`config.mk`:
```
export PLATFORM = asap7
export DESIGN_NAME = rect_fill_engine
export DESIGN_NICKNAME = d
export VERILOG_FILES = /design/src/rtl/rect_fill_engine.sv
export SDC_FILE = /design/constraint.sdc
export NUM_CORES = 1
export LEC_CHECK = 0
export BUFFER_PORTS_ARGS = -buffer_cell BUFx4_ASAP7_75t_R
export CAP_MARGIN = 20
export CELL_PAD_IN_SITES_DETAIL_PLACEMENT = 1
export CELL_PAD_IN_SITES_GLOBAL_PLACEMENT = 1
export CORE_MARGIN = 1
export CORE_UTILIZATION = 49
export CORNER = TC
export CTS_CLUSTER_SIZE = 28
export DETAILED_ROUTE_END_ITERATION = 12
export PLACE_DENSITY = 0.87
export SLEW_MARGIN = 20
export SYNTH_ARGS = -nofsm -noshare
export SYNTH_HDL_FRONTEND = slang
export SYNTH_SLANG_ARGS = --single-unit
export TNS_END_PERCENT = 10
```
`constraint.sdc`:
```
# times in ps, capacitances in fF
create_clock -name axi_aclk -period 710 [get_ports axi_aclk]
set_clock_uncertainty 15 [all_clocks]
set_input_delay 71 -clock axi_aclk [delete_from_list [all_inputs] [get_ports axi_aclk]]
set_output_delay 71 -clock axi_aclk [all_outputs]
set_load 5 [all_outputs]
```
`src/rtl/rect_fill_engine.sv`:
```
// rect_fill_engine: clipped rectangle fill into the framebuffer write port.
// Solid, checkerboard and full-clear modes with wr_ready back-pressure.
module rect_fill_engine #(
  parameter int FB_WIDTH  = 320,
  parameter int FB_HEIGHT = 240,
  parameter int PIXEL_W   = 8,
  parameter int COORD_W   = 10,
  parameter int ADDR_W    = 17
) (
  input  logic               axi_aclk,
  input  logic               axi_areset,
  input  logic               start,
  input  logic [COORD_W-1:0] x0,
  input  logic [COORD_W-1:0] y0,
  input  logic [COORD_W-1:0] w,
  input  logic [COORD_W-1:0] h,
  input  logic [1:0]         mode,
  input  logic [PIXEL_W-1:0] color_a,
  input  logic [PIXEL_W-1:0] color_b,
  input  logic [3:0]         cell_shift,
  input  logic               wr_ready,
  output logic               wea,
  output logic [ADDR_W-1:0]  addra,
  output logic [PIXEL_W-1:0] dina,
  output logic               busy,
  output logic               done
);

  localparam int CW1 = COORD_W + 1;
  localparam logic [CW1-1:0] FBW = CW1'(FB_WIDTH);
  localparam logic [CW1-1:0] FBH = CW1'(FB_HEIGHT);
  localparam logic [ADDR_W-1:0] FBW_A = ADDR_W'(FB_WIDTH);

  typedef enum logic [1:0] {
    S_IDLE, S_SETUP, S_WRITE, S_DONE
  } state_t;

  state_t             state_q;
  logic [COORD_W-1:0] x0_q, y0_q, w_q, h_q;
  logic [1:0]         mode_q;
  logic [PIXEL_W-1:0] ca_q, cb_q;
  logic [3:0]         cs_q;
  logic [CW1-1:0]     xe_q, ye_q;
  logic [COORD_W-1:0] x_q, y_q;
  logic [ADDR_W-1:0]  rb_q;
  logic               wea_q, busy_q, done_q;
  logic [ADDR_W-1:0]  addra_q;
  logic [PIXEL_W-1:0] dina_q;

  logic [CW1-1:0]     xs_d, ys_d, xe_d, ye_d;
  logic [COORD_W-1:0] sx0_d, sy0_d;
  logic               empty_d;
  logic [ADDR_W-1:0]  srb_d;
  logic [PIXEL_W-1:0] spix_d;
  logic               last_col_d, last_row_d;
  logic [COORD_W-1:0] nx_d, ny_d;
  logic [ADDR_W-1:0]  nrb_d;
  logic [PIXEL_W-1:0] npix_d;

  assign wea   = wea_q;
  assign addra = addra_q;
  assign dina  = dina_q;
  assign busy  = busy_q;
  assign done  = done_q;

  function automatic logic [PIXEL_W-1:0] pix_f(
    input logic [COORD_W-1:0] px,
    input logic [COORD_W-1:0] py,
    input logic [1:0]         md,
    input logic [3:0]         cs,
    input logic [PIXEL_W-1:0] ca,
    input logic [PIXEL_W-1:0] cb
  );
    logic [COORD_W-1:0] t;
    t = (px >> cs) ^ (py >> cs);
    if (md == 2'd1 && t[0]) return cb;
    return ca;
  endfunction

  // Clip the latched command, apply the full-clear override, find first beat
  always_comb begin
    xs_d  = {1'b0, x0_q} + {1'b0, w_q};
    ys_d  = {1'b0, y0_q} + {1'b0, h_q};
    xe_d  = (xs_d > FBW) ? FBW : xs_d;
    ye_d  = (ys_d > FBH) ? FBH : ys_d;
    sx0_d = x0_q;
    sy0_d = y0_q;
    empty_d = ({1'b0, x0_q} >= FBW) || ({1'b0, y0_q} >= FBH) ||
              (w_q == '0) || (h_q == '0);
    if (mode_q == 2'd2) begin
      sx0_d   = '0;
      sy0_d   = '0;
      xe_d    = FBW;
      ye_d    = FBH;
      empty_d = 1'b0;
    end
    srb_d  = ADDR_W'(sy0_d) * FBW_A;
    spix_d = pix_f(sx0_d, sy0_d, mode_q, cs_q, ca_q, cb_q);
  end

  // Raster stepping: the beat that follows the one currently presented
  always_comb begin
    last_col_d = (({1'b0, x_q} + CW1'(1)) == xe_q);
    last_row_d = (({1'b0, y_q} + CW1'(1)) == ye_q);
    nx_d  = last_col_d ? x0_q : x_q + COORD_W'(1);
    ny_d  = last_col_d ? y_q + COORD_W'(1) : y_q;
    nrb_d = last_col_d ? rb_q + FBW_A : rb_q;
    npix_d = pix_f(nx_d, ny_d, mode_q, cs_q, ca_q, cb_q);
  end

  // Command FSM with registered write-port and status outputs
  always_ff @(posedge axi_aclk or posedge axi_areset) begin
    if (axi_areset) begin
      state_q <= S_IDLE;
      x0_q    <= '0;
      y0_q    <= '0;
      w_q     <= '0;
      h_q     <= '0;
      mode_q  <= '0;
      ca_q    <= '0;
      cb_q    <= '0;
      cs_q    <= '0;
      xe_q    <= '0;
      ye_q    <= '0;
      x_q     <= '0;
      y_q     <= '0;
      rb_q    <= '0;
      wea_q   <= 1'b0;
      addra_q <= '0;
      dina_q  <= '0;
      busy_q  <= 1'b0;
      done_q  <= 1'b0;
    end else begin
      unique case (state_q)
        S_IDLE: begin
          if (start) begin
            x0_q    <= x0;
            y0_q    <= y0;
            w_q     <= w;
            h_q     <= h;
            mode_q  <= mode;
            ca_q    <= color_a;
            cb_q    <= color_b;
            cs_q    <= cell_shift;
            busy_q  <= 1'b1;
            state_q <= S_SETUP;
          end
        end
        S_SETUP: begin
          x0_q <= sx0_d;
          y0_q <= sy0_d;
          xe_q <= xe_d;
          ye_q <= ye_d;
          if (empty_d) begin
            busy_q  <= 1'b0;
            done_q  <= 1'b1;
            state_q <= S_DONE;
          end else begin
            x_q     <= sx0_d;
            y_q     <= sy0_d;
            rb_q    <= srb_d;
            wea_q   <= 1'b1;
            addra_q <= srb_d + ADDR_W'(sx0_d);
            dina_q  <= spix_d;
            state_q <= S_WRITE;
          end
        end
        S_WRITE: begin
          if (wr_ready) begin
            if (last_col_d && last_row_d) begin
              wea_q   <= 1'b0;
              busy_q  <= 1'b0;
              done_q  <= 1'b1;
              state_q <= S_DONE;
            end else begin
              x_q     <= nx_d;
              y_q     <= ny_d;
              rb_q    <= nrb_d;
              addra_q <= nrb_d + ADDR_W'(nx_d);
              dina_q  <= npix_d;
            end
          end
        end
        S_DONE: begin
          done_q  <= 1'b0;
          state_q <= S_IDLE;
        end
      endcase
    end
  end

endmodule

```
Word level (Yosys, flattened, before mapping):

Cells that the tools add are included.

* input port bits: 66
* bits in registers: 151
* output and inout port bits: 28
* word-level logic and storage cells: 128

* shifts and indexed selects: 4
* $mul: 1
* muxes and demuxes: 56
* $lt $le $gt $ge: 4
* reductions and logical operators: 20
* bitwise logic cells: 2
* add/subtract/negate cells: 9
* equality and inequality tests: 13

Operators with widths (number)
* 2-to-1 mux 10 bit: 12
* 2-to-1 mux 17 bit: 7
* one-hot mux 10 bit (2 select lines): 4
* one-hot mux 17 bit (2 select lines): 2
* 2-to-1 mux 8 bit: 7
* 2-to-1 mux 11 bit: 4
* right shift 10 x 4 -> 1 bit: 4
* adder 17 x 10 -> 17 bit: 2
* adder 10 x 1 -> 11 bit, second input constant: 2
* adder 10 x 10 -> 11 bit: 2
* == test 11 bit: 2
* adder 10 x 1 -> 10 bit, second input constant: 2
* zero test 10 bit: 2
* adder 17 x 9 -> 17 bit, second input constant: 1
* one-hot mux 8 bit (2 select lines): 1
* 2-to-1 mux 1 bit: 12
* inequality test 2 bit, second input constant: 6
* AND reduction 4 bit: 3
* > comparator 11 x 8 -> 1 bit, second input constant: 1
* > comparator 11 x 9 -> 1 bit, second input constant: 1
* multiplier 10 x 3 -> 11 bit, second input constant: 1
* >= comparator 10 x 8 -> 1 bit, second input constant: 1
* >= comparator 10 x 9 -> 1 bit, second input constant: 1
* one-hot mux 2 bit (4 select lines): 1
* 14 further kinds: 28

Depth between registers and ports, before layout:

Gate-level depths: netlist of run 1.

* depth in word-level cells: 11
* mapped depth: 17
* gate-level depth less buffers: 17

Least setup slack after synthesis of run 1:

No wires, ideal clock.

* path kind: register to register
* from: register y0_q[1]
* to: register addra_q[16] (netlist: addra[16])
* clock period less this slack: 581.0 ps
* path buffers: 0
* data required time: 674.4 ps
* setup slack: 129.0 ps
* arrival: 545.3 ps
* cell stages (with the launch flop): 18
* library setup time: 20.6 ps
* cells stage by stage: DFFASRHQNx1 INVx1 AND3x1 NAND2x1 AO21x1 FAx1 FAx1 INVx1 FAx1 FAx1 FAx1 INVx1 AND5x1 XNOR2x2 OA21x2 AND2x2 OAI21x1 AND3x1

* cells in the longest elaborated chain, start to end: 7
* elaborated cells on any way between the ends: 12
* classes of those cells: add/sub: 1; mul: 1; order compare: 1; eq/ne: 1; mux: 4; reduce/logical: 4

RTL lines
* from (decl): RTL line 39 `logic [COORD_W-1:0] x0_q, y0_q, w_q, h_q;`
* from (signal assigned): RTL line 138 `y0_q <= y0;`
* from (signal assigned): RTL line 151 `y0_q <= sy0_d;`
* parallel branches: the longest is 7 deep, another holds adder 17 x 10 -> 17 bit
* to (signal assigned): RTL line 163 `addra_q <= srb_d + ADDR_W'(sx0_d);`
* to (signal assigned): RTL line 179 `addra_q <= nrb_d + ADDR_W'(nx_d);`
* to (decl): RTL line 47 `logic [ADDR_W-1:0] addra_q;`

Parallel ways; which one is timed is not known. The select of a mux whose other input is x is not followed.
A chain may end at the register's enable or synchronous reset.

Worst setup path after layout of run 1:

Ends and elaborated chain as after synthesis.

==> flow_metrics.env, run 1 <==
export IMPL_drive_above_1_share_pct=34.8
export IMPL_worstPathRequired_ps=762
export IMPL_drt_first_pass_iters=4
export IMPL_drtAntennaViolNets=0
export IMPL_yosysTopAreaCell="DFFASRHQNx1"
export IMPL_final_seq_area_um2=52.3
export IMPL_synth_top_area_share_pct=35.9
export IMPL_grt_max_degree=94
export IMPL_die_w_um=19.2
export IMPL_vias=11200
export IMPL_tns_ps=0
export IMPL_p_total_mw=2.12
export IMPL_cp_data_arrival_time_ps=709
export IMPL_worst_pin_slew_ps=166
export IMPL_avgRoutedWirePerCell_um=2.60
export IMPL_irDropWorstVdd_mv=3.34
export IMPL_max_freq_mhz=1520
export IMPL_cp_common_cell="FAx1"
export IMPL_cts_sinks=138
export IMPL_wl_mm=3.71
export IMPL_hpwl_mm=2.59
export IMPL_slowest_delay_ps=88
export IMPL_syn_area_um2=146
export IMPL_die_area_um2=370
export IMPL_cp_slowest_cell="DFFASRHQNx1"
export IMPL_area_delta_synth_final_pct=17.2
export IMPL_cts_root_buf="BUFx4"
export IMPL_ys_warn_count=1
export IMPL_setup_viol_count_final=0
export IMPL_synth_cell_type_count=41
export IMPL_first_global_vias=10300
export IMPL_rsz0062_at_grt="false"
export IMPL_grt_usage_pct=12.1
export IMPL_final_nets=1371
export IMPL_grt_remaining_overflow=0
export IMPL_ioPinCount=94
export IMPL_max_slew_margin_rel_pct=48.1
export IMPL_grt_pass1_wl_mm=5.62
export IMPL_min_delay_path_class="in2reg"
export IMPL_initial_core_util_pct=49.9
export IMPL_htreeDepth=4
export IMPL_worst_setup_path_end_kind="register"
export IMPL_io_buffer_count=93
export IMPL_ys_ff_latch=138
export IMPL_vias_per_cell=7.87
export IMPL_coreArea_um2=292
export IMPL_multiInputGateArea_um2=82.3
export IMPL_min_period_ps=657
export IMPL_seq_area_frac_synth_pct=35.9
export IMPL_syn_area_per_cell_um2=0.138
export IMPL_yosys_top_cells_area="DFFASRHQNx1 36%, XNOR2x2 6.2%, OA21x2 5.7%"
export IMPL_drc=0
export IMPL_slew_violations=0
export IMPL_synthArstFlopShare_pct=100
export IMPL_gp_congestion=0.592
export IMPL_cts_tree="done"
export IMPL_die_y_um=19.2
export IMPL_fin_crit_sh_pct=92.6
export IMPL_synthCells=1052
export IMPL_critPathKind="reg2reg"
export IMPL_layout_common_cells="138 x DFFASRHQNx1, 138 x TIEHIx1, 118 x INVx1"
export IMPL_max_cap_viol_count=0
export IMPL_holdWs_ps=7.93
export IMPL_finalHoldViolations=0
export IMPL_synth_ff_type="DFFASRHQNx1"
export IMPL_insertedDiodeCount=0
export IMPL_path_clk_slew_ps=17
export IMPL_power_per_cell_area_nw_per_um2=12400
export IMPL_start_kind="register"
export IMPL_clock_path_buffers=2
export IMPL_leakagePower_nw=116
export IMPL_critical_path_peak_fanout=7
export IMPL_drt_iter0_markers=287
export IMPL_cts_made_buffers=17
export IMPL_cts_setup_buffers=0
export IMPL_std_cell_rows=63
export IMPL_outcome="completed"
export IMPL_fillers=2059
export IMPL_clk_latency_ps=90
export IMPL_path_cells="INVx1 -> AND3x1 -> NAND2x1 -> AO21x1 -> FAx1 -> FAx1 -> INVx1 -> FAx1 -> FAx1 -> FAx1 -> INVx1 -> AND5x1 -> XNOR2x2 -> OA21x2 -> AND2x2 -> OAI21x1 -> AND3x1"
[final timing paths]
check,start,endpoint,slack [ps],cells after the start
min reg2reg,addra[10],addra[10],43,1
min in group asynchronous,axi_areset,w_q[4],13,4
min,wr_ready,wea,8,3
max,y0_q[1],addra[16],53,17
max reg2reg,y0_q[1],addra[16],53,17
max in group asynchronous,axi_areset,y_q[6],521,6
[power by group]
part	internal [mW]	switching (mW)
clock network	0.123	0.110
logic	0.659	0.688
registers	0.392	0.145
total	1.17	0.944
[cells by family after synthesis]
logic type      share of synthesized area (%)
xor+xnor                                 8.39
buf+inv                                  7.58
simple gates                             16.7
flops                                    35.9
fa+ha+maj                                3.63
other cells                            0.0300
compound gates                           27.7
[metal layers]
metal / GRT usage [%] / wire (um) / part of all wire (%)
M4: 3.05 / 441 / 12
M6: 0 / 0 / 0
M5: 2.49 / 68 / 1.8
M7: 0 / 0 / 0
M3: 25.6 / 1910 / 52
M2: 27.9 / 1290 / 35
[through the flow]
step	setup slack [ps]	area, um2	instances	utilization [%]
after floorplan	129	152	1189	-
after global placement	77.9	161	1350	55.1
after detailed placement	72.6	161	1350	55.1
after CTS	64.9	170	1425	58.1
after global routing	37.7	171	1429	58.5
final	52.7	171	1429	58.5
[state kept, by name (all words and copies together), names as in the netlist]
signal / count
wea: 1
w_q: 10
state_q: 2
xe_q: 9
dina: 8
rb_q: 11
ca_q: 8
x0_q: 10
cb_q: 8
ye_q: 8
h_q: 10
x_q: 10
cs_q: 4
busy: 1
y_q: 10
mode_q: 2
addra: 15
y0_q: 10
done: 1
[worst max-delay path, delay by kind of cell, from the launching register on]
kind | cells | cell delay [ps]
DFF | 1 | 88
and+or+nand+nor | 5 | 149
adders and majority gates | 5 | 192
AOI/OAI and AO/OA | 3 | 61
xor gates and xnor gates | 1 | 36
buffers and inverters | 3 | 91
[repair_timing]
item / in CTS / in global routing
hold endpoints to repair: 43 / 9
hold buffers: 43 / 2
endpoints found under the setup margin: 0 / 0
gates resized for setup: 0 / 0
[area by class of cell]
class / count / area share, %
repair buffers: 158 / 9.02
inverters: 119 / 3.07
well taps: 126 / 2.15
flip-flops and latches: 138 / 30.6
clock buffers: 20 / 2.25
tie cells: 138 / 3.54
clock inverters: 12 / 1.13
multi-input cells: 718 / 48.2
[cells in the mapped netlist, types with 18 or more instances]
cell type	count
OA21x2	82
NAND2x1	73
AND2x2	30
AOI21x1	28
AO22x1	49
NOR2x1	30
XNOR2x2	56
BUFx2	68
OA211x2	26
AND4x1	21
DFFASRHQNx1	138
XOR2x2	18
AO21x1	74
OR3x1	30
AND3x1	26
OR2x2	18
INVx1	119
Note: power is estimated with default switching activity, not from simulation.
==> inputs of run 2 (changes only) <==
Settings changed: CELL_PAD_IN_SITES_DETAIL_PLACEMENT 1 to 0, CELL_PAD_IN_SITES_GLOBAL_PLACEMENT 1 to 2, CORE_UTILIZATION 49 to 41, PLACE_DENSITY 0.87 to 0.91.
==> run 2 against run 1 <==
Count of clock-buffer cells in the layout is 1 higher. Maximum frequency up 0.56%. Utilization down 9.7 points. Via count decreased by 3.8%. Largest power group unchanged. Sequential cell count stayed put. Non-clock buffer count increased by 1. Cell area barely moved. Clock power fell by 2%.
==> flow_metrics.env, run 2 (same netlist as run 1, synthesis figures left out) <==
export IMPL_path_clk_slew_ps=17
export IMPL_drtAntennaViolNets=0
export IMPL_first_global_vias=9591
export IMPL_r2r_slack_ps=56
export IMPL_rsz0062_at_grt="false"
export IMPL_ioPinCount=94
export IMPL_setup_viol_count_final=0
export IMPL_avgRoutedWirePerCell_um=2.35
export IMPL_die_y_um=20.9
export IMPL_initial_core_util_pct=41.6
export IMPL_hold_depth=3
export IMPL_grt_remaining_overflow=0
export IMPL_holdWs_ps=14.1
export IMPL_placed_area_um2=161
export IMPL_max_slew_margin_rel_pct=46.5
export IMPL_drc=0
export IMPL_clk_latency_ps=87
export IMPL_min_period_ps=654
export IMPL_irDropWorstVdd_mv=2.90
export IMPL_leakagePower_nw=117
export IMPL_cp_data_arrival_time_ps=717
export IMPL_min_delay_path_class="in2reg"
export IMPL_max_cap_viol_count=0
export IMPL_cts_setup_buffers=0
export IMPL_gp_congestion=0.578
export IMPL_ctsResizeCount=0
export IMPL_hpwl_mm=2.48
export IMPL_design_area_um2=171
export IMPL_reg2reg_from="x_q[0]"
export IMPL_die_area_um2=435
export IMPL_vias_per_cell=7.50
export IMPL_htreeDepth=4
export IMPL_final_nets=1372
export IMPL_die_w_um=20.9
export IMPL_max_freq_mhz=1530
export IMPL_fin_crit_sh_pct=92.1
export IMPL_outcome="completed"
export IMPL_drt_iter0_markers=270
export IMPL_instances_no_fill=1442
export IMPL_worst_setup_path_end_kind="register"
export IMPL_cts_tree="done"
export IMPL_largest_reg_flops=15
export IMPL_grt_pass1_wl_mm=5.23
export IMPL_p_total_mw=2.10
export IMPL_drt_first_pass_iters=4
export IMPL_critical_path_peak_fanout=19
export IMPL_finalHoldViolations=0
export IMPL_wl_mm=3.39
export IMPL_drive_above_1_share_pct=34.8
export IMPL_tns_ps=0
export IMPL_fillers=1824
export IMPL_clock_path_buffers=2
export IMPL_cp_slowest_cell="DFFASRHQNx1"
export IMPL_cts_sinks=138
export IMPL_power_per_cell_area_nw_per_um2=12300
export IMPL_dp_cells=1363
export IMPL_vias=10800
export IMPL_path_cells="OR5x1 -> OR2x2 -> XNOR2x1 -> AND3x1 -> BUFx3 -> AND3x1 -> XNOR2x2 -> AOI211x1 -> OA31x2 -> XNOR2x2 -> AO21x2 -> OA21x2 -> AO22x1"
export IMPL_slowest_delay_ps=86
export IMPL_critPathKind="reg2reg"
export IMPL_worstPathRequired_ps=773
export IMPL_start_kind="register"
export IMPL_cts_root_buf="BUFx4"
export IMPL_cts_made_buffers=17
export IMPL_layout_common_cells="138 x DFFASRHQNx1, 138 x TIEHIx1, 118 x INVx1"
export IMPL_io_buffer_count=93
export IMPL_insertedDiodeCount=0
export IMPL_worst_pin_slew_ps=171
export IMPL_area_delta_synth_final_pct=17.3
export IMPL_reg2reg_to="dina[1]"
export IMPL_coreArea_um2=350
export IMPL_grt_max_degree=92
export IMPL_grt_usage_pct=9.50
export IMPL_rr_worst_depth=13
export IMPL_slew_violations=0
export IMPL_hold_end="y0_q[6]"
export IMPL_hold_start="y0[6]"
export IMPL_std_cell_rows=69
## run 2: cell types whose count changed in the layout (fill, tap and decap cells not counted), sizes merged
| cell | before | now |
|---|---|---|
| BUF | 178 | 180 |
| INV | 128 | 129 |
| CKINVDC | 3 | 1 |
## run 2: critical path, delay by kind of cell, from the launching register on
kind	cells	cell delay, ps
buffers and inverters	1	46
AOI/OAI and AO/OA	5	159
DFF	1	86
and+or+nand+nor	4	231
xor gates and xnor gates	3	97
## run 2: worst max-delay path by stage
| stage | cells after the start | start | endpoint |
|---|---|---|---|
| 2_1_floorplan | 17 | y0_q[1] | addra[16] |
| 3_3_place_gp | 13 | x_q[3] | dina[3] |
| 3_5_place_dp | 13 | x_q[3] | dina[3] |
| 4_1_cts | 13 | x_q[3] | dina[5] |
| 5_1_grt | 13 | x_q[1] | dina[2] |
| 6_report | 13 | x_q[0] | dina[1] |
## run 2: per-stage QoR
step                      setup slack [ps]  util, %
final                                 56.4     48.8
after CTS                             61.0     48.5
after global routing                  35.9     48.8
after detailed placement              65.6     46.1
after floorplan                        129        -
after global placement                72.1     46.1
## run 2: repair_timing
item	in CTS	in global routing
hold buffers	41	4
hold endpoints to repair	41	13
endpoints found under the setup margin	0	0
## run 2: layout make-up
type / count / area [um2] / share of cell area [%]
Inverter: 119 / 5.25 / 3.07
Sequential cell: 138 / 52.3 / 30.6
Clock inverter: 11 / 1.24 / 0.725
Timing Repair Buffer: 159 / 15.7 / 9.17
Tap cell: 138 / 4.02 / 2.36
Tie cell: 138 / 6.04 / 3.53
Clock buffer: 21 / 4.02 / 2.36
Multi-Input combinational cell: 718 / 82.3 / 48.2
## run 2: power breakdown
part | total [mW] | leakage (nW) | internal [mW] | switching [mW]
Sequential | 0.535 | 24.6 | 0.392 | 0.143
Combinational | 1.33 | 85.2 | 0.662 | 0.670
Clock | 0.228 | 7.19 | 0.124 | 0.103
Total | 2.10 | 117 | 1.18 | 0.917
## run 2: per-layer routing
metal  wire [um]  GRT usage (%)  part of all wire, %  up-vias
M7             0              0                    0        -
M1             -              -                    -     3992
M6             0              0                    0        0
M3          1650           18.8                   49      622
M5            56           1.75                  1.7        0
M2          1370           23.6                   40     6119
M4           307           2.15                  9.1       76
==> inputs of run 3 (changes only) <==
Settings changed: GPL_TIMING_DRIVEN set to 0.
==> run 3 against run 2 <==
First-iteration DRC count down 9.3%. Count of clock-buffer cells in the layout decreased by 1. Hold slack lost 4.6 ps. Critical path type unchanged.
==> flow_metrics.env, run 3 (same netlist as run 1, synthesis figures left out) <==
export IMPL_outcome="completed"
export IMPL_setup_viol_count_final=0
export IMPL_finalHoldViolations=0
export IMPL_slowest_delay_ps=88
export IMPL_hpwl_mm=2.98
export IMPL_utilization_pct=50.2
export IMPL_die_area_um2=435
export IMPL_io_buffer_count=93
export IMPL_max_slew_margin_rel_pct=53.9
export IMPL_ctsResizeCount=0
export IMPL_final_seq_area_um2=52.3
export IMPL_irDropWorstVdd_mv=2.80
export IMPL_critical_path_peak_fanout=7
export IMPL_grt_usage_pct=11.0
export IMPL_hold_depth=3
export IMPL_min_period_ps=638
export IMPL_worst_pin_slew_ps=148
export IMPL_reg2reg_from="y0_q[1]"
export IMPL_first_global_vias=10300
export IMPL_worstPathRequired_ps=762
export IMPL_cp_data_arrival_time_ps=690
export IMPL_rr_worst_depth=17
export IMPL_ioPinCount=94
export IMPL_largest_reg_flops=15
export IMPL_combPwrFrac_pct=66.0
export IMPL_grt_max_degree=47
export IMPL_vias_per_cell=7.54
export IMPL_avgRoutedWirePerCell_um=2.59
export IMPL_cts_made_buffers=17
export IMPL_r2r_slack_ps=72
export IMPL_leakagePower_nw=122
export IMPL_drt_first_pass_iters=4
export IMPL_area_delta_synth_final_pct=20.6
export IMPL_drtAntennaViolNets=0
export IMPL_cp_slowest_cell="DFFASRHQNx1"
export IMPL_worst_setup_path_end_kind="register"
export IMPL_switchingPower_mw=0.960
export IMPL_swShare_pct=44.5
export IMPL_rsz0062_at_grt="false"
export IMPL_cts_tree="done"
export IMPL_power_per_cell_area_nw_per_um2=12300
export IMPL_reg2reg_to="addra[16]"
export IMPL_hold_end="wea"
export IMPL_die_w_um=20.9
export IMPL_fin_crit_sh_pct=89.9
export IMPL_wl_mm=3.89
export IMPL_drc=0
export IMPL_hold_buffers=45
export IMPL_cts_root_buf="BUFx4"
export IMPL_slew_violations=0
export IMPL_p_clk_share_pct=10.7
export IMPL_cts_setup_buffers=0
export IMPL_layout_common_cells="138 x DFFASRHQNx1, 138 x TIEHIx1, 118 x INVx1"
export IMPL_sequentialPowerShare_pct=23.2
export IMPL_cp_common_cell="FAx1"
export IMPL_drt_iter0_markers=245
export IMPL_path_cells="INVx1 -> AND3x1 -> NAND2x1 -> AO21x1 -> FAx1 -> FAx1 -> INVx1 -> FAx1 -> FAx1 -> FAx1 -> INVx1 -> AND5x1 -> XNOR2x2 -> OA21x2 -> AND2x2 -> OAI21x1 -> AND3x1"
export IMPL_insertedDiodeCount=0
export IMPL_coreArea_um2=350
export IMPL_multiInputGateArea_um2=82.3
export IMPL_max_cap_viol_count=0
export IMPL_initial_core_util_pct=41.6
export IMPL_gp_congestion=0.607
export IMPL_vias=11300
export IMPL_path_clk_slew_ps=16
export IMPL_clock_path_buffers=2
export IMPL_grt_remaining_overflow=0
export IMPL_tns_ps=0
export IMPL_clk_latency_ps=89
export IMPL_htreeDepth=4
export IMPL_drive_above_1_share_pct=37.5
export IMPL_max_freq_mhz=1570
export IMPL_final_nets=1430
export IMPL_grt_pass1_wl_mm=5.85
export IMPL_die_y_um=20.9
export IMPL_critPathKind="reg2reg"
export IMPL_std_cell_rows=69
export IMPL_cts_sinks=138
export IMPL_hold_start="wr_ready"
export IMPL_min_delay_path_class="in2reg"
export IMPL_fillers=1901
export IMPL_intPower_mw=1.20
export IMPL_start_kind="register"
## run 3: worst max-delay path: cells and delay by family (launching register included)
family / cells / cell delay [ps]
flip-flops: 1 / 88
adder cells (fa/ha/maj): 5 / 172
buffers and inverters: 3 / 93
AO/OA/AOI/OAI: 3 / 62
AND/OR/NAND/NOR: 5 / 148
XOR/XNOR: 1 / 36
## run 3: metal layers
layer / GRT usage, % / part of all wire [%] / wire length, um / up-vias
M2: 25.6 / 38 / 1490 / 6452
M3: 22.9 / 50 / 1950 / 679
M1: - / - / - / 4108
M6: 0 / 0 / 0 / 0
M4: 2.69 / 9.5 / 369 / 75
M5: 2.33 / 2.1 / 80 / 0
M7: 0 / 0 / 0 / -
## run 3: layout make-up
| type | count | share of cell area, % |
|---|---|---|
| Tie cell | 138 | 3.44 |
| Sequential cell | 138 | 29.8 |
| Buffer | 76 | 3.32 |
| Inverter | 119 | 2.99 |
| Timing Repair Buffer | 141 | 7.95 |
| Tap cell | 138 | 2.29 |
| Multi-Input combinational cell | 718 | 46.8 |
| Clock inverter | 12 | 1.19 |
| Clock buffer | 20 | 2.19 |
## run 3: through the flow
stage	power [mW]	hold slack [ps]	setup slack, ps	cell area [um2]	std cells
final	2.16	9.54	71.9	176	1500
after global routing	2.24	4.86	47.4	176	1500
after CTS	2.16	6.17	69.5	176	1500
after detailed placement	1.93	41.9	75.6	166	1423
after global placement	1.91	42.0	75.4	165	1420
after floorplan	1.69	40.1	129	152	1189
## run 3: worst max path at each step
stage,end,from,cells after the start
after floorplan,addra[16],y0_q[1],17
final,addra[16],y0_q[1],17
after detailed placement,addra[16],y0_q[1],17
after global placement,addra[16],y0_q[1],17
after CTS,addra[16],y0_q[1],17
after global routing,addra[16],y0_q[1],17
## run 3: power by group through the flow
stage / Sequential (mW) / Combinational [mW] / Clock [mW]
floorplan: 0.488 / 1.20 / 0
global placement: 0.507 / 1.41 / 0
detailed placement: 0.506 / 1.42 / 0
CTS: 0.501 / 1.43 / 0.233
global route: 0.509 / 1.49 / 0.241
finish: 0.502 / 1.43 / 0.232
